Note: the PDK is modified. The flow below ran on ASAP7 with modified .lib files, in which the cells' delays, pin capacitances and power were randomly rescaled. The results are therefore not those of the original ASAP7. The other PDK files (.lef, .gds, wire RC) are unchanged.

$ cat src/rtl/uart_tx_serializer_pkg.sv
// Shared UART definitions: FSM state encodings, parity-mode constants, the
// default bit period and a parity helper. Imported by the transmitter, the
// baud-tick counter and (later) the receive side.
package uart_tx_serializer_pkg;

   // 100 MHz clock / 115200 baud
   localparam int unsigned DEFAULT_CLKS_PER_BIT = 868;

   localparam int unsigned PARITY_NONE = 0;
   localparam int unsigned PARITY_ODD  = 1;
   localparam int unsigned PARITY_EVEN = 2;

   typedef enum logic [2:0] {
      StIdle   = 3'd0,
      StStart  = 3'd1,
      StData   = 3'd2,
      StParity = 3'd3,
      StStop   = 3'd4
   } uart_state_e;

   // Parity bit for a byte under the given mode; 0 when parity is disabled.
   function automatic logic parity_bit(input logic [7:0] data, input int unsigned mode);
      if (mode == PARITY_ODD) begin
         return ~^data;
      end else if (mode == PARITY_EVEN) begin
         return ^data;
      end
      return 1'b0;
   endfunction

endpackage

$ cat src/rtl/uart_tx_serializer_if.sv
// Byte handshake plus line/status signals of the UART transmitter.
//   tx_data  : byte to send, sampled only at acceptance
//   tx_valid : upstream has a byte on tx_data
//   tx_ready : transmitter accepts a byte this cycle
//   tx_busy  : a frame is in progress
//   tx       : serial line, idles high
// master = upstream byte source, slave = transmitter.
interface uart_tx_serializer_if;
   logic [7:0] tx_data;
   logic       tx_valid;
   logic       tx_ready;
   logic       tx_busy;
   logic       tx;

   modport master (
      output tx_data,
      output tx_valid,
      input  tx_ready,
      input  tx_busy,
      input  tx
   );

   modport slave (
      input  tx_data,
      input  tx_valid,
      output tx_ready,
      output tx_busy,
      output tx
   );
endinterface

$ cat src/rtl/uart_baud_tick.sv
// Bit-period counter shared by the UART transmitter and receiver.
//   clk   : clock, rising edge
//   reset : asynchronous active-high reset
//   clear : synchronous clear, holds the count at 0
//   tick  : high for one cycle while the count sits at CLKS_PER_BIT-1
// The count wraps to 0 on the tick, so each period is exactly CLKS_PER_BIT cycles.
module uart_baud_tick
   import uart_tx_serializer_pkg::*;
#(
   parameter int unsigned CLKS_PER_BIT = DEFAULT_CLKS_PER_BIT
) (
   input  logic clk,
   input  logic reset,
   input  logic clear,
   output logic tick
);

   localparam int unsigned CntW = $clog2(CLKS_PER_BIT);
   localparam logic [CntW-1:0] CntLast = CntW'(CLKS_PER_BIT - 1);

   logic [CntW-1:0] cnt_q;

   assign tick = (cnt_q == CntLast);

   always_ff @(posedge clk or posedge reset) begin
      if (reset) begin
         cnt_q <= '0;
      end else if (clear || tick) begin
         cnt_q <= '0;
      end else begin
         cnt_q <= cnt_q + CntW'(1);
      end
   end

endmodule

$ cat src/rtl/uart_tx_serializer.sv
// UART transmitter: serialises one byte per frame as start bit, 8 data bits
// LSB first, optional parity bit and 1 or 2 stop bits.
//   clk   : clock, rising edge
//   reset : asynchronous active-high reset; line forced high, frame abandoned
//   bus   : slave side of uart_tx_serializer_if (tx_data/tx_valid in,
//           tx_ready/tx_busy/tx out)
// All outputs are registers. CLKS_PER_BIT >= 2, PARITY in {0,1,2},
// STOP_BITS in {1,2}.
module uart_tx_serializer
   import uart_tx_serializer_pkg::*;
#(
   parameter int unsigned CLKS_PER_BIT = DEFAULT_CLKS_PER_BIT,
   parameter int unsigned PARITY       = PARITY_NONE,
   parameter int unsigned STOP_BITS    = 1
) (
   input  logic           clk,
   input  logic           reset,
   uart_tx_serializer_if.slave bus
);

   localparam bit         HasParity = (PARITY != PARITY_NONE);
   localparam logic [2:0] LastStop  = 3'(STOP_BITS - 1);

   uart_state_e state_q;
   logic [7:0]  shift_q;
   logic [2:0]  bit_idx_q;
   logic        parity_q;
   logic        tx_q;
   logic        ready_q;
   logic        busy_q;

   logic tick;
   logic baud_clear;
   logic accept;

   // Every non-idle state is left exactly on a tick, where the counter wraps
   // to 0 by itself; holding it clear in IDLE makes the start bit begin at 0.
   assign baud_clear = (state_q == StIdle);

   // ready_q is only ever high in IDLE, so this is the full handshake.
   assign accept = bus.tx_valid && ready_q;

   uart_baud_tick #(
      .CLKS_PER_BIT(CLKS_PER_BIT)
   ) u_baud_tick (
      .clk  (clk),
      .reset(reset),
      .clear(baud_clear),
      .tick (tick)
   );

   always_ff @(posedge clk or posedge reset) begin
      if (reset) begin
         state_q   <= StIdle;
         shift_q   <= '0;
         bit_idx_q <= '0;
         parity_q  <= 1'b0;
         tx_q      <= 1'b1;
         ready_q   <= 1'b0;
         busy_q    <= 1'b0;
      end else begin
         unique case (state_q)
            StIdle: begin
               tx_q   <= 1'b1;
               busy_q <= 1'b0;
               if (accept) begin
                  shift_q   <= bus.tx_data;
                  // Parity of the byte as latched; the shift register is consumed.
                  parity_q  <= parity_bit(bus.tx_data, PARITY);
                  bit_idx_q <= '0;
                  tx_q      <= 1'b0;
                  busy_q    <= 1'b1;
                  ready_q   <= 1'b0;
                  state_q   <= StStart;
               end else begin
                  // First edge after reset release raises ready.
                  ready_q <= 1'b1;
               end
            end

            StStart: begin
               if (tick) begin
                  tx_q      <= shift_q[0];
                  bit_idx_q <= '0;
                  state_q   <= StData;
               end
            end

            StData: begin
               if (tick) begin
                  if (bit_idx_q == 3'd7) begin
                     bit_idx_q <= '0;
                     if (HasParity) begin
                        tx_q    <= parity_q;
                        state_q <= StParity;
                     end else begin
                        tx_q    <= 1'b1;
                        state_q <= StStop;
                     end
                  end else begin
                     shift_q   <= {1'b0, shift_q[7:1]};
                     tx_q      <= shift_q[1];
                     bit_idx_q <= bit_idx_q + 3'd1;
                  end
               end
            end

            StParity: begin
               if (tick) begin
                  tx_q      <= 1'b1;
                  bit_idx_q <= '0;
                  state_q   <= StStop;
               end
            end

            StStop: begin
               // bit_idx_q counts whole stop-bit periods here.
               if (tick) begin
                  if (bit_idx_q == LastStop) begin
                     bit_idx_q <= '0;
                     busy_q    <= 1'b0;
                     ready_q   <= 1'b1;
                     state_q   <= StIdle;
                  end else begin
                     bit_idx_q <= bit_idx_q + 3'd1;
                  end
               end
            end

            default: begin
               tx_q    <= 1'b1;
               busy_q  <= 1'b0;
               ready_q <= 1'b0;
               state_q <= StIdle;
            end
         endcase
      end
   end

   assign bus.tx       = tx_q;
   assign bus.tx_ready = ready_q;
   assign bus.tx_busy  = busy_q;

endmodule
$ cat src/flat_wrapper.sv
// flat-port wrapper written by rule: the top's interface ports become plain ports
module uart_tx_serializer_flat import uart_tx_serializer_pkg::*;
#(
   parameter int unsigned CLKS_PER_BIT = DEFAULT_CLKS_PER_BIT,
   parameter int unsigned PARITY       = PARITY_NONE,
   parameter int unsigned STOP_BITS    = 1
)
  (clk, reset, bus_tx_data, bus_tx_valid, bus_tx_ready, bus_tx_busy, bus_tx);
  uart_tx_serializer_if bus_i ();
  input  logic clk;
  input  logic reset;
  input wire logic [$bits(bus_i.tx_data)-1:0] bus_tx_data;
  input wire logic [$bits(bus_i.tx_valid)-1:0] bus_tx_valid;
  output wire logic [$bits(bus_i.tx_ready)-1:0] bus_tx_ready;
  output wire logic [$bits(bus_i.tx_busy)-1:0] bus_tx_busy;
  output wire logic [$bits(bus_i.tx)-1:0] bus_tx;
  assign bus_i.tx_data = bus_tx_data;
  assign bus_i.tx_valid = bus_tx_valid;
  assign bus_tx_ready = bus_i.tx_ready;
  assign bus_tx_busy = bus_i.tx_busy;
  assign bus_tx = bus_i.tx;
  uart_tx_serializer #(.CLKS_PER_BIT(CLKS_PER_BIT), .PARITY(PARITY), .STOP_BITS(STOP_BITS)) u_core (.clk(clk), .reset(reset), .bus(bus_i));
endmodule
$ cat config.mk
export PLATFORM = asap7
export DESIGN_NAME = uart_tx_serializer_flat
export DESIGN_NICKNAME = d
export VERILOG_FILES = /design/src/rtl/uart_tx_serializer_pkg.sv /design/src/rtl/uart_tx_serializer_if.sv /design/src/rtl/uart_baud_tick.sv /design/src/rtl/uart_tx_serializer.sv /design/src/flat_wrapper.sv
export SDC_FILE = /design/constraint.sdc
export NUM_CORES = 1
export LEC_CHECK = 0
export BUFFER_PORTS_ARGS = -buffer_cell BUFx3_ASAP7_75t_R
export CAP_MARGIN = 20
export CORE_MARGIN = 3
export CORE_UTILIZATION = 52
export CORNER = TC
export CTS_CLUSTER_SIZE = 8
export DETAILED_ROUTE_END_ITERATION = 8
export PLACE_DENSITY = 0.8
export SLEW_MARGIN = 0
export SYNTH_ARGS = -nofsm -noshare
export SYNTH_HDL_FRONTEND = slang
export SYNTH_SLANG_ARGS = --single-unit
export TC_NLDM_LIB_FILES = /design/modified/asap7sc7p5t_AO_RVT_TT_nldm_211120.lib /design/modified/asap7sc7p5t_INVBUF_RVT_TT_nldm_220122.lib /design/modified/asap7sc7p5t_OA_RVT_TT_nldm_211120.lib /design/modified/asap7sc7p5t_SIMPLE_RVT_TT_nldm_211120.lib /design/modified/asap7sc7p5t_SEQ_RVT_TT_nldm_220123.lib
$ cat constraint.sdc
# times in ps, capacitances in fF
create_clock -name clk -period 190 [get_ports clk]
set_input_delay 19 -clock clk [delete_from_list [all_inputs] [get_ports clk]]
set_output_delay 19 -clock clk [all_outputs]
set_load 10 [all_outputs]
$ cat asap7_excerpts/config.mk
# Some lines of asap7/config.mk
# The design's config.mk overrides what is set with ?=.
export DONT_USE_CELLS          = *x1p*_ASAP7* *xp*_ASAP7*
export DONT_USE_CELLS          += SDF* ICG*
export MIN_ROUTING_LAYER       ?= M2
export MIN_CLK_ROUTING_LAYER   ?= M4
export MAX_ROUTING_LAYER       ?= M7
$ cat asap7_excerpts/tech.lef
# Some lines of asap7/lef/asap7_tech_1x_201209.lef
LAYER M1
  TYPE ROUTING ;
  DIRECTION VERTICAL ;
  PITCH 0.036 ;
  WIDTH 0.018 ;
END M1
LAYER M2
  TYPE ROUTING ;
  DIRECTION HORIZONTAL ;
  WIDTH 0.018 ;
  PITCH 0.045 0.036 ;
END M2
LAYER M3
  TYPE ROUTING ;
  DIRECTION VERTICAL ;
  PITCH 0.036 ;
  WIDTH 0.018 ;
END M3
LAYER M4
  TYPE ROUTING ;
  DIRECTION HORIZONTAL ;
  PITCH 0.048 ;
  WIDTH 0.024 ;
END M4
LAYER M5
  TYPE ROUTING ;
  DIRECTION VERTICAL ;
  PITCH 0.048 ;
  WIDTH 0.024 ;
END M5
LAYER M6
  TYPE ROUTING ;
  DIRECTION HORIZONTAL ;
  PITCH 0.064 ;
  WIDTH 0.032 ;
END M6
LAYER M7
  TYPE ROUTING ;
  DIRECTION VERTICAL ;
  PITCH 0.064 ;
  WIDTH 0.032 ;
  TYPE ROUTING ;
  DIRECTION VERTICAL ;
END M7
# Some lines of asap7/lef/asap7sc7p5t_28_R_1x_220121a.lef
SITE asap7sc7p5t
  CLASS CORE ;
  SIZE 0.054 BY 0.270 ;
END asap7sc7p5t
$ cat asap7_excerpts/setRC.tcl
# Some lines of asap7/setRC.tcl
# kohm/um and fF/um, for estimates until the routed wires are extracted.
set_layer_rc -layer M2 -resistance 4.62311E-02 -capacitance 1.84542E-01
set_layer_rc -layer M3 -resistance 3.63251E-02 -capacitance 1.53955E-01
set_layer_rc -layer M4 -resistance 2.03083E-02 -capacitance 1.89434E-01
set_layer_rc -layer M5 -resistance 1.93005E-02 -capacitance 1.71593E-01
set_layer_rc -layer M6 -resistance 1.18619E-02 -capacitance 1.76146E-01
set_layer_rc -layer M7 -resistance 1.25311E-02 -capacitance 1.47030E-01
set_wire_rc -signal -resistance 3.23151E-02 -capacitance 1.73323E-01
set_wire_rc -clock -resistance 5.13971E-02 -capacitance 1.44549E-01
$ cat asap7_excerpts/modified/cells.lib
/* modified .lib (not the original values) */
/* Excerpt of the modified library that the flow read. It holds, for a selection of cell families,
   the type with the most total area after synthesis of run 1. Some cells of the worst setup path
   after layout of run 1 are included. Some of that path's arcs have their delay table, with only
   the index points near the path's slews and loads. Of an arc's conditions, only those that set its
   delay on the path are kept. The other tables are samples, cut to their first index points. All
   files have the units and conditions of the first. Everything else is left out. */
/* /design/modified/asap7sc7p5t_AO_RVT_TT_nldm_211120.lib (modified) */
library (asap7sc7p5t_AO_RVT_TT_nldm_211120) {
  delay_model : table_lookup;
  capacitive_load_unit (1,ff);
  leakage_power_unit : "1pW";
  time_unit : "1ps";
  voltage_unit : "1V";
  nom_voltage : 0.7;
  lu_table_template (delay_template_7x7_x1) {
    variable_1 : input_net_transition;
    variable_2 : total_output_net_capacitance;
  }
  power_lut_template (power_template_7x7_x1) {
    variable_1 : input_transition_time;
    variable_2 : total_output_net_capacitance;
  }
  cell (AO21x1_ASAP7_75t_R) {
    area : 0.08748;
    leakage_power () {
      value : 57.0265;
    }
    pin (Y) {
      direction : output;
      function : "(A1 * A2) + (B)";
      internal_power () {
        related_pin : "B";
        when : "(!A1 * !A2)";
        rise_power (power_template_7x7_x1) {
          index_1 ("5, 10");
          index_2 ("0.72, 1.44, 2.88");
          values ( \
            "0.0707504, 0.0735882, 0.0759115", \
            "0.0678384, 0.0705159, 0.0729246" \
          );
        }
      }
    }
    pin (A1) {
      direction : input;
      capacitance : 0.589387;
    }
    pin (A2) {
      direction : input;
      capacitance : 0.604221;
    }
    pin (B) {
      direction : input;
      capacitance : 0.604981;
    }
  }
  cell (AO21x2_ASAP7_75t_R) {
    area : 0.10206;
    pin (Y) {
      direction : output;
      function : "(A1 * A2) + (B)";
      timing () {
        related_pin : "B";
        timing_sense : positive_unate;
        timing_type : combinational;
        when : "(!A1 * A2)";
        cell_fall (delay_template_7x7_x1) {
          index_1 ("5, 10");
          index_2 ("1.44, 2.88, 5.76");
          values ( \
            "14.7144, 16.7352, 20.0727", \
            "15.4451, 17.4652, 20.8016" \
          );
        }
      }
    }
    pin (A1) {
      direction : input;
      capacitance : 0.589719;
    }
    pin (A2) {
      direction : input;
      capacitance : 0.606108;
    }
    pin (B) {
      direction : input;
      capacitance : 0.606793;
    }
  }
}
/* /design/modified/asap7sc7p5t_INVBUF_RVT_TT_nldm_220122.lib (modified) */
library (asap7sc7p5t_INVBUF_RVT_TT_nldm_211120) {
  lu_table_template (delay_template_7x7_x1) {
    variable_1 : input_net_transition;
    variable_2 : total_output_net_capacitance;
  }
  cell (BUFx6f_ASAP7_75t_R) {
    area : 0.1458;
    leakage_power () {
      value : 380.623;
    }
    pin (Y) {
      direction : output;
      function : "A";
      timing () {
        related_pin : "A";
        timing_sense : positive_unate;
        timing_type : combinational;
        cell_rise (delay_template_7x7_x1) {
          index_1 ("5, 10, 20");
          index_2 ("2.88, 5.76, 11.52");
          values ( \
            "7.19756, 8.3841, 10.4678", \
            "8.04575, 9.22984, 11.3165", \
            "9.66549, 10.8448, 12.9228" \
          );
        }
      }
    }
    pin (A) {
      direction : input;
      capacitance : 0.974325;
    }
  }
  cell (INVx1_ASAP7_75t_R) {
    area : 0.04374;
    leakage_power () {
      value : 28.1373;
    }
    pin (Y) {
      direction : output;
      function : "!A";
      timing () {
        related_pin : "A";
        timing_sense : negative_unate;
        timing_type : combinational;
        cell_rise (delay_template_7x7_x1) {
          index_1 ("5, 10, 20");
          index_2 ("0.72, 1.44, 2.88");
          values ( \
            "4.14429, 5.90475, 9.3453", \
            "5.21962, 6.96954, 10.3877", \
            "6.95592, 9.16116, 12.6988" \
          );
        }
      }
    }
    pin (A) {
      direction : input;
      capacitance : 0.51454;
    }
  }
}
/* /design/modified/asap7sc7p5t_OA_RVT_TT_nldm_211120.lib (modified) */
library (asap7sc7p5t_OA_RVT_TT_nldm_211120) {
  lu_table_template (delay_template_7x7_x1) {
    variable_1 : input_net_transition;
    variable_2 : total_output_net_capacitance;
  }
  cell (OA211x2_ASAP7_75t_R) {
    area : 0.11664;
    pin (Y) {
      direction : output;
      function : "(A1 * B * C) + (A2 * B * C)";
      timing () {
        related_pin : "A2";
        timing_sense : positive_unate;
        timing_type : combinational;
        cell_fall (delay_template_7x7_x1) {
          index_1 ("5, 10, 20, 40");
          index_2 ("1.44, 2.88, 5.76");
          values ( \
            "24.6151, 27.712, 32.6712", \
            "25.6519, 28.7396, 33.6887", \
            "27.9189, 31.0032, 35.9587", \
            "33.1141, 36.1602, 41.1178" \
          );
        }
      }
      timing () {
        related_pin : "B";
        timing_sense : positive_unate;
        timing_type : combinational;
        when : "(A1 * A2 * C)";
        cell_fall (delay_template_7x7_x1) {
          index_1 ("5, 10, 20");
          index_2 ("1.44, 2.88");
          values ( \
            "27.3702, 30.4973", \
            "28.7316, 31.8849", \
            "31.3059, 34.444" \
          );
        }
      }
    }
    pin (A1) {
      direction : input;
      capacitance : 0.429521;
    }
    pin (A2) {
      direction : input;
      capacitance : 0.454879;
    }
    pin (B) {
      direction : input;
      capacitance : 0.346555;
    }
    pin (C) {
      direction : input;
      capacitance : 0.35592;
    }
  }
  cell (OA21x2_ASAP7_75t_R) {
    area : 0.10206;
    leakage_power () {
      value : 81.7981;
    }
    pin (Y) {
      direction : output;
      function : "(A1 * B) + (A2 * B)";
    }
    pin (A1) {
      direction : input;
      capacitance : 0.488122;
    }
    pin (A2) {
      direction : input;
      capacitance : 0.514704;
    }
    pin (B) {
      direction : input;
      capacitance : 0.503936;
    }
  }
}
/* /design/modified/asap7sc7p5t_SIMPLE_RVT_TT_nldm_211120.lib (modified) */
library (asap7sc7p5t_SIMPLE_RVT_TT_nldm_211120) {
  lu_table_template (delay_template_7x7_x1) {
    variable_1 : input_net_transition;
    variable_2 : total_output_net_capacitance;
  }
  power_lut_template (power_template_7x7_x1) {
    variable_1 : input_transition_time;
    variable_2 : total_output_net_capacitance;
  }
  cell (AND3x1_ASAP7_75t_R) {
    area : 0.08748;
    leakage_power () {
      value : 47.3572;
    }
    pin (Y) {
      direction : output;
      function : "(A * B * C)";
      timing () {
        related_pin : "A";
        timing_sense : positive_unate;
        timing_type : combinational;
        cell_rise (delay_template_7x7_x1) {
          index_1 ("5, 10");
          index_2 ("0.72, 1.44");
          values ( \
            "11.6087, 13.6134", \
            "12.2955, 14.3252" \
          );
        }
      }
      internal_power () {
        related_pin : "C";
        rise_power (power_template_7x7_x1) {
          index_1 ("5, 10");
          index_2 ("0.72, 1.44, 2.88");
          values ( \
            "0.0980728, 0.102351, 0.106949", \
            "0.0948478, 0.0989298, 0.103556" \
          );
        }
      }
    }
    pin (A) {
      direction : input;
      capacitance : 0.489497;
    }
    pin (B) {
      direction : input;
      capacitance : 0.459002;
    }
    pin (C) {
      direction : input;
      capacitance : 0.458401;
    }
  }
  cell (NAND2x1_ASAP7_75t_R) {
    area : 0.08748;
    leakage_power () {
      value : 41.9683;
    }
    pin (Y) {
      direction : output;
      function : "(!A) + (!B)";
    }
    pin (A) {
      direction : input;
      capacitance : 0.990183;
    }
    pin (B) {
      direction : input;
      capacitance : 0.990331;
    }
  }
  cell (NAND2x2_ASAP7_75t_R) {
    area : 0.1458;
    pin (Y) {
      direction : output;
      function : "(!A) + (!B)";
      timing () {
        related_pin : "A";
        timing_sense : negative_unate;
        timing_type : combinational;
        cell_rise (delay_template_7x7_x1) {
          index_1 ("10, 20, 40");
          index_2 ("2.88, 5.76, 11.52");
          values ( \
            "12.7468, 17.7565, 27.5176", \
            "15.8865, 20.8555, 30.6404", \
            "21.4909, 27.2732, 37.161" \
          );
        }
      }
    }
    pin (A) {
      direction : input;
      capacitance : 1.92205;
    }
    pin (B) {
      direction : input;
      capacitance : 2.03952;
    }
  }
  cell (NOR2x1_ASAP7_75t_R) {
    area : 0.08748;
    leakage_power () {
      value : 69.7534;
    }
    pin (Y) {
      direction : output;
      function : "(!A * !B)";
    }
    pin (A) {
      direction : input;
      capacitance : 0.931265;
    }
    pin (B) {
      direction : input;
      capacitance : 0.945977;
    }
  }
  cell (NOR2x2_ASAP7_75t_R) {
    area : 0.1458;
    pin (Y) {
      direction : output;
      function : "(!A * !B)";
      timing () {
        related_pin : "B";
        timing_sense : negative_unate;
        timing_type : combinational;
        cell_fall (delay_template_7x7_x1) {
          index_1 ("20, 40");
          index_2 ("1.44, 2.88");
          values ( \
            "10.9775, 13.8989", \
            "14.3388, 18.3596" \
          );
        }
      }
    }
    pin (A) {
      direction : input;
      capacitance : 1.79563;
    }
    pin (B) {
      direction : input;
      capacitance : 1.90727;
    }
  }
  cell (OR3x1_ASAP7_75t_R) {
    area : 0.08748;
    leakage_power () {
      value : 71.1263;
    }
    pin (Y) {
      direction : output;
      function : "(A) + (B) + (C)";
      timing () {
        related_pin : "A";
        timing_sense : positive_unate;
        timing_type : combinational;
        cell_rise (delay_template_7x7_x1) {
          index_1 ("5, 10");
          index_2 ("0.72, 1.44");
          values ( \
            "7.98282, 9.819", \
            "8.98824, 10.8209" \
          );
        }
      }
    }
    pin (A) {
      direction : input;
      capacitance : 0.455462;
    }
    pin (B) {
      direction : input;
      capacitance : 0.425858;
    }
    pin (C) {
      direction : input;
      capacitance : 0.426078;
    }
  }
  cell (TIEHIx1_ASAP7_75t_R) {
    area : 0.04374;
    leakage_power () {
      value : 0.596246;
    }
    pin (H) {
      direction : output;
      function : "1";
    }
  }
  cell (XOR2x2_ASAP7_75t_R) {
    area : 0.16038;
    leakage_power () {
      value : 177.078;
    }
    pin (Y) {
      direction : output;
      function : "(A * !B) + (!A * B)";
      timing () {
        related_pin : "A";
        timing_sense : positive_unate;
        timing_type : combinational;
        when : "!B";
        cell_rise (delay_template_7x7_x1) {
          index_1 ("5, 10");
          index_2 ("1.44, 2.88, 5.76");
          values ( \
            "13.6624, 15.9795, 19.9506", \
            "14.3779, 16.6934, 20.6644" \
          );
        }
      }
    }
    pin (A) {
      direction : input;
      capacitance : 1.00371;
    }
    pin (B) {
      direction : input;
      capacitance : 1.05951;
    }
  }
}
/* /design/modified/asap7sc7p5t_SEQ_RVT_TT_nldm_220123.lib (modified) */
library (asap7sc7p5t_SEQ_RVT_TT_nldm_220123) {
  lu_table_template (delay_template_7x7) {
    variable_1 : input_net_transition;
    variable_2 : total_output_net_capacitance;
  }
  power_lut_template (passive_power_template_7x1) {
    variable_1 : input_transition_time;
  }
  cell (DFFASRHQNx1_ASAP7_75t_R) {
    area : 0.37908;
    leakage_power () {
      value : 138.506;
    }
    pin (QN) {
      direction : output;
      function : "IQN";
      timing () {
        related_pin : "CLK";
        timing_sense : non_unate;
        timing_type : rising_edge;
        cell_fall (delay_template_7x7) {
          index_1 ("20, 40");
          index_2 ("5.76, 11.52");
          values ( \
            "51.4426, 64.4154", \
            "54.8456, 67.8276" \
          );
        }
      }
    }
    pin (CLK) {
      direction : input;
      capacitance : 0.472157;
      internal_power () {
        when : "(!D * !RESETN * !SETN * !QN)";
        rise_power (passive_power_template_7x1) {
          index_1 ("5, 10, 20");
          values ( \
            "0.202931, 0.200722, 0.197013" \
          );
        }
      }
    }
    pin (D) {
      direction : input;
      capacitance : 0.572913;
    }
    pin (RESETN) {
      direction : input;
      capacitance : 0.754586;
    }
    pin (SETN) {
      direction : input;
      capacitance : 1.10104;
    }
    ff (IQN,IQNN) {
      clear : "!SETN";
      clocked_on : "CLK";
      next_state : "!D";
      preset : "!RESETN";
    }
  }
}
# results with the modified .lib
# The excerpt's cells in the synthesized netlist of run 1
[synth_cell_usage]
columns = ["lib_cell", "n", "area_um2"]
rows = [
  ["DFFASRHQNx1", 27, 10.235],
  ["AO21x1", 17, 1.487],
  ["AND3x1", 16, 1.400],
  ["OA21x2", 10, 1.021],
  ["INVx1", 20, 0.875],
  ["NAND2x1", 10, 0.875],
  ["NOR2x1", 6, 0.525],
  ["OA211x2", 4, 0.467],
  ["BUFx6f", 3, 0.437],
  ["OR3x1", 5, 0.437],
  ["XOR2x2", 2, 0.321],
  ["AO21x2", 3, 0.306],
  ["NAND2x2", 2, 0.292],
  ["NOR2x2", 1, 0.146],
  ["TIEHIx1", 1, 0.044],
  ["types not in the excerpt (18)", 37, 4.184],
  ["all cells", 164, 23.051],
]

# Worst setup path after layout of run 1, arc by arc
# Loads are pin plus wire capacitance. Wire resistance can move a delay away from a plain table lookup.
[layout_launch]
kind = "reg-to-reg"
launch_clock_arrival_ps = 24.4
[layout_arcs]
columns = ["lib_cell", "pins", "edge_in_out", "input_wire_delay_ps", "in_slew_ps", "output_load_fF", "arc_delay_ps"]
rows = [
  ["DFFASRHQNx1", "CLK to QN", "rise to fall", 0.0, 23.0, 6.77, 53.9],
  ["NAND2x2", "A to Y", "fall to rise", 0.6, 39.2, 7.48, 29.8],
  ["NOR2x2", "B to Y", "rise to fall", 0.3, 37.7, 1.73, 14.7],
  ["OA211x2", "A2 to Y", "fall to fall", 0.1, 18.0, 0.42, 25.3],
  ["OA211x2", "B to Y", "fall to fall", 0.0, 9.4, 0.67, 26.9],
  ["AO21x2", "B to Y", "fall to fall", 0.0, 10.0, 0.79, 14.5],
]
[layout_path_end]
arrival_time_ps = 190.6
required_time_ps = 212.2
setup_slack_ps = 21.6

# results with the modified .lib
==> results.json, run 1 <==
{
  "synth.distinct_cells": 33,
  "gp_congestion": 0.5205,
  "async_flop_share_pct": 100.0,
  "p_seq_share_pct": 27.6,
  "start_util_pct": 56.34,
  "cts_hold_buf": 0,
  "synth_commonest_cells": "27 x DFFASRHQNx1, 20 x INVx1, 17 x AO21x1, 16 x AND3x1",
  "grt_max_degree": 17,
  "slew_violations": 0,
  "crit_type": "reg2reg",
  "dieArea_um2": 160.2,
  "route.detailed.drc": 0,
  "synth.area.top_cells": "DFFASRHQNx1 44%, AO21x1 6.5%, AND3x1 6.1%",
  "worst_setup_path_end_kind": "flip-flop",
  "root_buffer": "BUFx2",
  "postRouteWirelength_um": 420,
  "ys_ff_latch": 27,
  "switching_share_pct": 46.01,
  "synth_top_area_share_pct": 44.40,
  "port_buffers": 13,
  "layout_min_cycle_time_ps": 168.4,
  "die-height_um": 12.66,
  "fin_nets": 218,
  "slew-limit-headroom_pct": 80.00,
  "finalHoldViolations": 0,
  "grt_pass1_wl_um": 682,
  "fin_crit_sh_pct": 88.63,
  "cts_tree": "done",
  "synth.most_common_cell": "DFFASRHQNx1",
  "cp.required_ps": 212,
  "grtUsageTotal_pct": 3.160,
  "worstMarginPinSlew_ps": 63.98,
  "fmax_ghz": 5.939,
  "cts_resized": 0,
  "hold_slack_ps": 4.801,
  "htreeDepth": 1,
  "overflow": 0,
  "dr.pass1.iters": 4,
  "status": "finished clean",
  "rsz0062_at_grt": "false",
  "core-area_um2": 40.91,
  "comb_power_share_pct": 62.6,
  "p_sw_uw": 339.7,
  "dp_hpwl_um": 324.2,
  "vdd_ir_drop_max_uv": 11090,
  "syn_area_um2": 23.05,
  "yosys_most_used_dff": "DFFASRHQNx1",
  "clockBufferDepth": 2,
  "ys_seq_area_share_pct": 44.40,
  "placementRows": 23,
  "area_growth_pct": 15.75,
  "clk_pin_slew_worst_paths_ps": 23,
  "startpoint_type": "flip-flop",
  "power_leakage_nw": 10.06,
  "diodes": 0,
  "crit_fanout": 8,
  "maxCapViolCount": 0,
  "vias": 1594,
  "cp_data_arrival_time_ps": 191,
  "avgSynthCellArea_um2": 0.1406,
  "p_int_uw": 398.7,
  "wl_per_cell_um": 1.667,
  "finalClockSkew_ps": 2.990,
  "drt-initial-drc-count": 39,
  "min_path_type": "in2async",
  "ant_nets": 0,
  "setup_tns_ps": 0,
  "grt_pass1_vias": 1437,
  "cts_sinks": 27,
  "clock_latency_ps": 25,
  "synth_top_area_cell": "DFFASRHQNx1",
  "cts_inserted_buffers": 3,
  "drive_gt1_share_pct": 29.13,
  "p_per_area_nw_per_um2": 27670,
  "finalSetupViolations": 0,
  "viasPerCell": 6.325,
  "ioPinCount": 14,
  "synthCells": 164,
  "clock_power_share_pct": 9.9,
  "die_x_um": 12.66,
  "yosysWarnings": 1,
  "postCtsSetupBuffers": 0
}
cell type report:
type                    instances  area [µm²]
flip-flops and latches         27       10.24
inverters                      21      0.9477
multi-input cells             109       11.11
fillers                       220       14.23
repair buffers                 18       1.575
clock buffers                   3      0.2187
clock inverters                 1     0.07290
tie cells                      27       1.181
well taps                      46       1.341
per-layer routing:
metal / global-route usage (%) / vias up / routed length (µm)
M1: - / 613 / -
M2: 6.051 / 887 / 138
M3: 6.436 / 80 / 214
M4: 1.512 / 14 / 44
M5: 1.389 / 0 / 22
M6: 0 / 0 / 0
M7: 0 / - / 0
flip-flops by register name, summed over array words and instances, names as in the netlist:
| register | cells |
|---|---|
| u_core.bit_idx_q | 3 |
| u_core.shift_q | 8 |
| u_core.u_baud_tick.cnt_q | 10 |
| u_core.bus.tx | 1 |
| u_core.bus.tx_busy | 1 |
| u_core.bus.tx_ready | 1 |
| u_core.state_q | 3 |
worst max-delay path: stages (launching register included):
cell and delay (ps):
DFFASRHQNx1 54, NAND2x2 30, NOR2x2 15, OA211x2 25, OA211x2 27, AO21x2 15
cell families after synthesis:
group           Yosys count  synth area share [%]
other cells               1                0.1898
xor+xnor                  3                 2.087
simple gates             60                 24.48
compound gates           46                 21.63
flops                    27                 44.40
buf+inv                  27                 7.211
power groups by stage:
stage	logic [mW]	clock network (mW)	registers, mW
2_1_floorplan	0.435	0	0.190
3_3_place_gp	0.455	0	0.206
3_5_place_dp	0.459	0	0.207
4_1_cts	0.462	0.0745	0.204
5_1_grt	0.482	0.0788	0.208
6_report	0.462	0.0729	0.204
stage by stage:
stage,setup slack (ps),instance area [µm²],util [%],power (mW),std cells
final,21.61,26.68,65.22,0.7384,252
after global routing,17.68,26.68,65.22,0.7687,252
after CTS,23.15,26.68,65.22,0.7401,252
after detailed placement,25.38,26.39,64.50,0.6665,248
after global placement,25.37,26.39,64.50,0.6606,248
after floorplan,31.91,24.19,-,0.6251,190
worst paths after layout:
check	depth (start not counted)	slack, ps	startpoint	to
setup reg to reg	5	22	u_core.state_q[0]$_DFFE_PP0P_	u_core.bit_idx_q[0]$_DFFE_PP0P_
max in group asynchronous	3	146	reset	u_core.state_q[2]$_DFFE_PP0P_
hold reg to reg	1	34	u_core.shift_q[6]$_DFFE_PP0P_	u_core.shift_q[6]$_DFFE_PP0P_
min in group clk	3	8	bus_tx_data[7]	u_core.shift_q[7]$_DFFE_PP0P_
setup / recovery	5	22	u_core.state_q[0]$_DFFE_PP0P_	u_core.bit_idx_q[0]$_DFFE_PP0P_
hold / removal	2	5	reset	u_core.shift_q[6]$_DFFE_PP0P_
cell usage in the layout (no fill, tap or decap), types with 4 or more instances in the layout:
| master | count |
|---|---|
| DFFASRHQNx1 | 27 |
| TIEHIx1 | 27 |
| INVx1 | 20 |
| BUFx3 | 18 |
| AO21x1 | 17 |
| AND3x1 | 16 |
| NAND2x1 | 10 |
| OA21x2 | 10 |
| AND2x2 | 10 |
| NOR2x1 | 6 |
| OR3x1 | 5 |
| OA211x2 | 4 |
No activity file was read; power rests on OpenSTA's default activity.
==> run 2, diff against run 1 <==
Settings changed: CORE_UTILIZATION 52 to 42, PLACE_DENSITY 0.8 to 0.68.
Clock period 190 ps to 220 ps, I/O delays scaled along.
# results with the modified .lib
==> results.json, run 2 (synthesized netlist as in run 1, its figures left out) <==
{
  "status": "finished clean",
  "largest_reg_flops": 10,
  "startpoint": "u_core.state_q[1]$_DFFE_PP0P_",
  "finalHoldViolations": 0,
  "comb_power_share_pct": 60.8,
  "worstMarginPinSlew_ps": 108.2,
  "cp.required_ps": 235,
  "p_int_uw": 341.7,
  "grt_max_degree": 21,
  "mostFrequentLayoutCells": "27 x DFFASRHQNx1, 27 x TIEHIx1, 20 x INVx1",
  "route.detailed.drc": 0,
  "start_util_pct": 44.71,
  "p_sw_uw": 290.5,
  "final_area_um2": 26.62,
  "htreeDepth": 1,
  "startpoint_type": "flip-flop",
  "finalSetupViolations": 0,
  "slew-limit-headroom_pct": 66.20,
  "grtUsageTotal_pct": 2.848,
  "cts_inserted_buffers": 3,
  "vdd_ir_drop_max_uv": 4780,
  "largest-register": "u_core.u_baud_tick.cnt_q",
  "clock_latency_ps": 24,
  "cp_data_arrival_time_ps": 183,
  "setup_tns_ps": 0,
  "die_x_um": 13.41,
  "p_per_area_nw_per_um2": 23750,
  "critPathSlowestCell": "DFFASRHQNx1",
  "reg_top3": "u_core.u_baud_tick.cnt_q: 10 flops, u_core.shift_q: 8 flops",
  "reg2reg_from": "u_core.state_q[1]$_DFFE_PP0P_",
  "place_area_um2": 26.30,
  "clock_power_share_pct": 10.8,
  "cts_hold_buf": 0,
  "p_total_uw": 632.2,
  "diodes": 0,
  "grt_pass1_vias": 1409,
  "clockBufferDepth": 2,
  "vias": 1563,
  "fmax_ghz": 5.966,
  "postRouteWirelength_um": 420,
  "postCtsSetupBuffers": 0,
  "die-height_um": 13.41,
  "dp_hpwl_um": 327.7,
  "finalClockSkew_ps": 2.812,
  "switching_share_pct": 45.95,
  "gp_congestion": 0.5140,
  "layout_min_cycle_time_ps": 167.6,
  "worst_setup_path_end_kind": "flip-flop",
  "ioPinCount": 14,
  "crit_type": "reg2reg",
  "ff2ff_setup_slack_ps": 52,
  "crit_chain": "NAND2x2, NOR2x2, OA211x2, NOR2x1, AO221x1",
  "ant_nets": 0,
  "dr.pass1.iters": 3,
  "grt_pass1_wl_um": 676,
  "p_seq_share_pct": 28.4,
  "cts_tree": "done",
  "worstHoldStart": "bus_tx_data[7]",
  "crit_fanout": 9,
  "fin_crit_sh_pct": 76.19,
  "power_leakage_nw": 9.753,
  "worstPathBufferInverterCount": 0,
  "fin_nets": 215,
  "placementRows": 26,
  "min_path_type": "in2reg",
  "dieArea_um2": 179.8,
  "viasPerCell": 6.129,
  "drt-initial-drc-count": 32,
  "maxCapViolCount": 0,
  "fillers": 277,
  "cts_sinks": 27,
  "cts_resized": 0,
  "wl_per_cell_um": 1.647,
  "root_buffer": "BUFx2",
  "port_buffers": 13,
  "core-area_um2": 51.55,
  "drive_gt1_share_pct": 28.08,
  "rsz0062_at_grt": "false",
  "clk_pin_slew_worst_paths_ps": 22,
  "crit_family": "simple AND/OR/NAND/NOR gates",
  "overflow": 0,
  "area_growth_pct": 15.50,
  "slew_violations": 0,
  "max_stage_delay_ps": 56
}
-- run 2: cell count changes in the layout (fill, tap and decap cells not counted) --
cell / before / now
INVx3: 2 / 1
BUFx4: 0 / 1
BUFx3: 18 / 15
-- run 2: metal layers --
layer | vias up | routed length (µm) | global-route usage [%] | part of all wire, %
M1 | 607 | - | - | -
M2 | 871 | 149 | 5.902 | 35
M3 | 72 | 209 | 5.643 | 50
M4 | 13 | 45 | 1.368 | 11
M5 | 0 | 16 | 0.9187 | 3.8
M6 | 0 | 0 | 0 | 0
M7 | - | 0 | 0 | 0
-- run 2: final timing paths --
kind | to | cells past startpoint
worst max-delay path | u_core.bit_idx_q[1]$_DFFE_PP0P_ | 5
worst min-delay path | u_core.shift_q[7]$_DFFE_PP0P_ | 3
worst max register to register | u_core.bit_idx_q[1]$_DFFE_PP0P_ | 5
worst min register to register | u_core.shift_q[6]$_DFFE_PP0P_ | 1
max in group asynchronous | u_core.shift_q[1]$_DFFE_PP0P_ | 3
min in group asynchronous | u_core.bus.tx_busy$_DFFE_PP0P_ | 2
-- run 2: worst reg2reg max path, delay by kind of cell (launching register included) --
family             cells  stage delay (ps)
DFF                    1               56
AOI/OAI and AO/OA      2               45
and+or+nand+nor        3               58
-- run 2: area by class of cell --
class	instances	area, µm²	share of cell area, %
multi-input combinational	109	11.11	41.73
sequential	27	10.24	38.44
tap	52	1.516	5.696
timing repair buffer	15	1.312	4.929
tie	27	1.181	4.436
inverter	21	0.9477	3.560
clock buffer	4	0.3208	1.205
-- run 2: through the flow --
stage	setup slack, ps	utilization [%]	instances	hold slack [ps]
2_1_floorplan	61.91	-	190	31.17
3_3_place_gp	55.31	51.02	251	34.61
3_5_place_dp	54.40	51.02	251	35.87
4_1_cts	53.71	51.64	255	10.80
5_1_grt	48.42	51.64	255	10.53
6_report	52.38	51.64	255	11.06
-- run 2: power groups by stage --
| stage | combinational [mW] | clock, mW | sequential (mW) |
|---|---|---|---|
| after floorplan | 0.376 | 0 | 0.164 |
| after CTS | 0.385 | 0.0693 | 0.180 |
| after detailed placement | 0.383 | 0 | 0.183 |
| after global placement | 0.379 | 0 | 0.182 |
| after global routing | 0.403 | 0.0724 | 0.183 |
| final | 0.384 | 0.0683 | 0.180 |
==> run 3, diff against run 2 <==
Clock period 220 ps to 160 ps, I/O delays scaled along.
# results with the modified .lib
==> results.json, run 3 (synthesized netlist as in run 1, its figures left out) <==
{
  "status": "finished clean",
  "comb_power_share_pct": 66.1,
  "cts_sinks": 27,
  "worst_setup_path_end_kind": "flip-flop",
  "crit_type": "reg2reg",
  "diodes": 0,
  "vdd_ir_drop_max_uv": 7445,
  "grt_pass1_vias": 1553,
  "largest-register": "u_core.u_baud_tick.cnt_q",
  "die_x_um": 13.41,
  "rsz0062_at_grt": "false",
  "cts_tree": "done",
  "cts_inserted_buffers": 3,
  "reg2reg_from": "u_core.u_baud_tick.cnt_q[1]$_DFF_PP0_",
  "ant_nets": 0,
  "drt-initial-drc-count": 109,
  "crit_chain": "OR4x1, OR4x1, OR3x1, XOR2x2, AND2x4",
  "utilization_pct": 53.62,
  "fmax_ghz": 6.528,
  "p_seq_share_pct": 24.3,
  "cts_hold_buf": 0,
  "route.detailed.drc": 0,
  "overflow": 0,
  "area_growth_pct": 19.92,
  "largest_reg_flops": 10,
  "wl_per_cell_um": 1.644,
  "clk_pin_slew_worst_paths_ps": 24,
  "htreeDepth": 1,
  "root_buffer": "BUFx2",
  "grt_max_degree": 28,
  "clockBufferDepth": 2,
  "slew-limit-headroom_pct": 82.83,
  "grt_pass1_wl_um": 721,
  "setup_tns_ps": 0,
  "p_total_uw": 924.9,
  "power_leakage_nw": 11.34,
  "placementRows": 26,
  "reg_top3": "u_core.u_baud_tick.cnt_q: 10 flops, u_core.shift_q: 8 flops",
  "viasPerCell": 6.041,
  "mostFrequentLayoutCells": "27 x BUFx3, 27 x DFFASRHQNx1, 27 x TIEHIx1",
  "max_stage_delay_ps": 47,
  "core-area_um2": 51.55,
  "cts_resized": 0,
  "finalSetupViolations": 0,
  "start_util_pct": 44.71,
  "fillers": 284,
  "fin_nets": 227,
  "slew_violations": 0,
  "clock_latency_ps": 25,
  "dr.pass1.iters": 3,
  "maxCapViolCount": 0,
  "cp.required_ps": 177,
  "drive_gt1_share_pct": 32.09,
  "critPathSlowestCell": "DFFASRHQNx1",
  "final_area_um2": 27.64,
  "vias": 1613,
  "finalClockSkew_ps": 2.630,
  "dp_hpwl_um": 337.8,
  "grtUsageTotal_pct": 3.026,
  "crit_fanout": 5,
  "worstMarginPinSlew_ps": 54.95,
  "finalHoldViolations": 0,
  "gp_congestion": 0.5306,
  "startpoint": "u_core.u_baud_tick.cnt_q[1]$_DFF_PP0_",
  "fin_crit_sh_pct": 95.74,
  "p_int_uw": 513.0,
  "switching_share_pct": 44.53,
  "dieArea_um2": 179.8,
  "clock_power_share_pct": 9.6,
  "postRouteWirelength_um": 439,
  "place_area_um2": 27.35,
  "die-height_um": 13.41,
  "ioPinCount": 14,
  "p_sw_uw": 411.9,
  "min_path_type": "in2async",
  "critPathMostFrequentCell": "OR4x1",
  "r2r.worst_path.cells": 5,
  "p_per_area_nw_per_um2": 33460,
  "layout_min_cycle_time_ps": 153.2,
  "port_buffers": 13,
  "startpoint_type": "flip-flop",
  "cp_data_arrival_time_ps": 170,
  "postCtsSetupBuffers": 0
}
[run 3: cell count changes in the layout (fill, tap and decap cells not counted)]
| cell | delta |
|---|---|
| INVx3 | +1 |
| BUFx4 | -1 |
| BUFx3 | +12 |
[run 3: worst paths after layout]
kind                                                         endpoint  slack [ps]
worst max-delay path            u_core.u_baud_tick.cnt_q[9]$_DFF_PP0_           7
min in group clk                        u_core.shift_q[7]$_DFFE_PP0P_           5
worst max register to register  u_core.u_baud_tick.cnt_q[9]$_DFF_PP0_           7
max in group asynchronous                   u_core.bus.tx$_DFFE_PP1P_         133
worst min-delay path            u_core.u_baud_tick.cnt_q[6]$_DFF_PP0_         0.5
worst min register to register          u_core.shift_q[6]$_DFFE_PP0P_          34
[run 3: power groups by stage]
stage / Sequential, mW / Clock, mW / Combinational [mW]
finish: 0.225 / 0.0887 / 0.611
global route: 0.229 / 0.0959 / 0.644
CTS: 0.225 / 0.0910 / 0.615
detailed placement: 0.229 / 0 / 0.612
global placement: 0.227 / 0 / 0.605
floorplan: 0.225 / 0 / 0.517
[run 3: through the flow]
stage | setup WS (ps) | hold WS [ps] | instances
final | 6.818 | 0.4621 | 267
after global routing | 2.671 | 1.124 | 267
after CTS | 7.293 | 1.161 | 267
after detailed placement | 8.765 | 31.61 | 263
after global placement | 10.32 | 31.06 | 263
after floorplan | 1.914 | 25.17 | 190
[run 3: cell type report]
class	instances	area, µm²	share of cell area (%)
clock buffer	3	0.2187	0.7911
tie	27	1.181	4.272
multi-input combinational	109	11.11	40.19
timing repair buffer	27	2.362	8.544
tap	52	1.516	5.485
clock inverter	1	0.07290	0.2637
inverter	21	0.9477	3.428
sequential	27	10.24	37.03
[run 3: worst max-delay path, delay by kind of cell, from the launching register on]
kind / cells / cell delay (ps)
simple gates: 4 / 78
flops: 1 / 47
xor+xnor: 1 / 20
[run 3: metal layers]
metal	wire, µm	vias up	share of wire (%)	GRT usage (%)
M7	0	-	0	0
M6	0	0	0	0
M5	16	0	3.6	0.9859
M4	40	19	9.1	1.544
M3	222	52	51	6.144
M2	160	911	36	6.012
M1	-	631	-	-
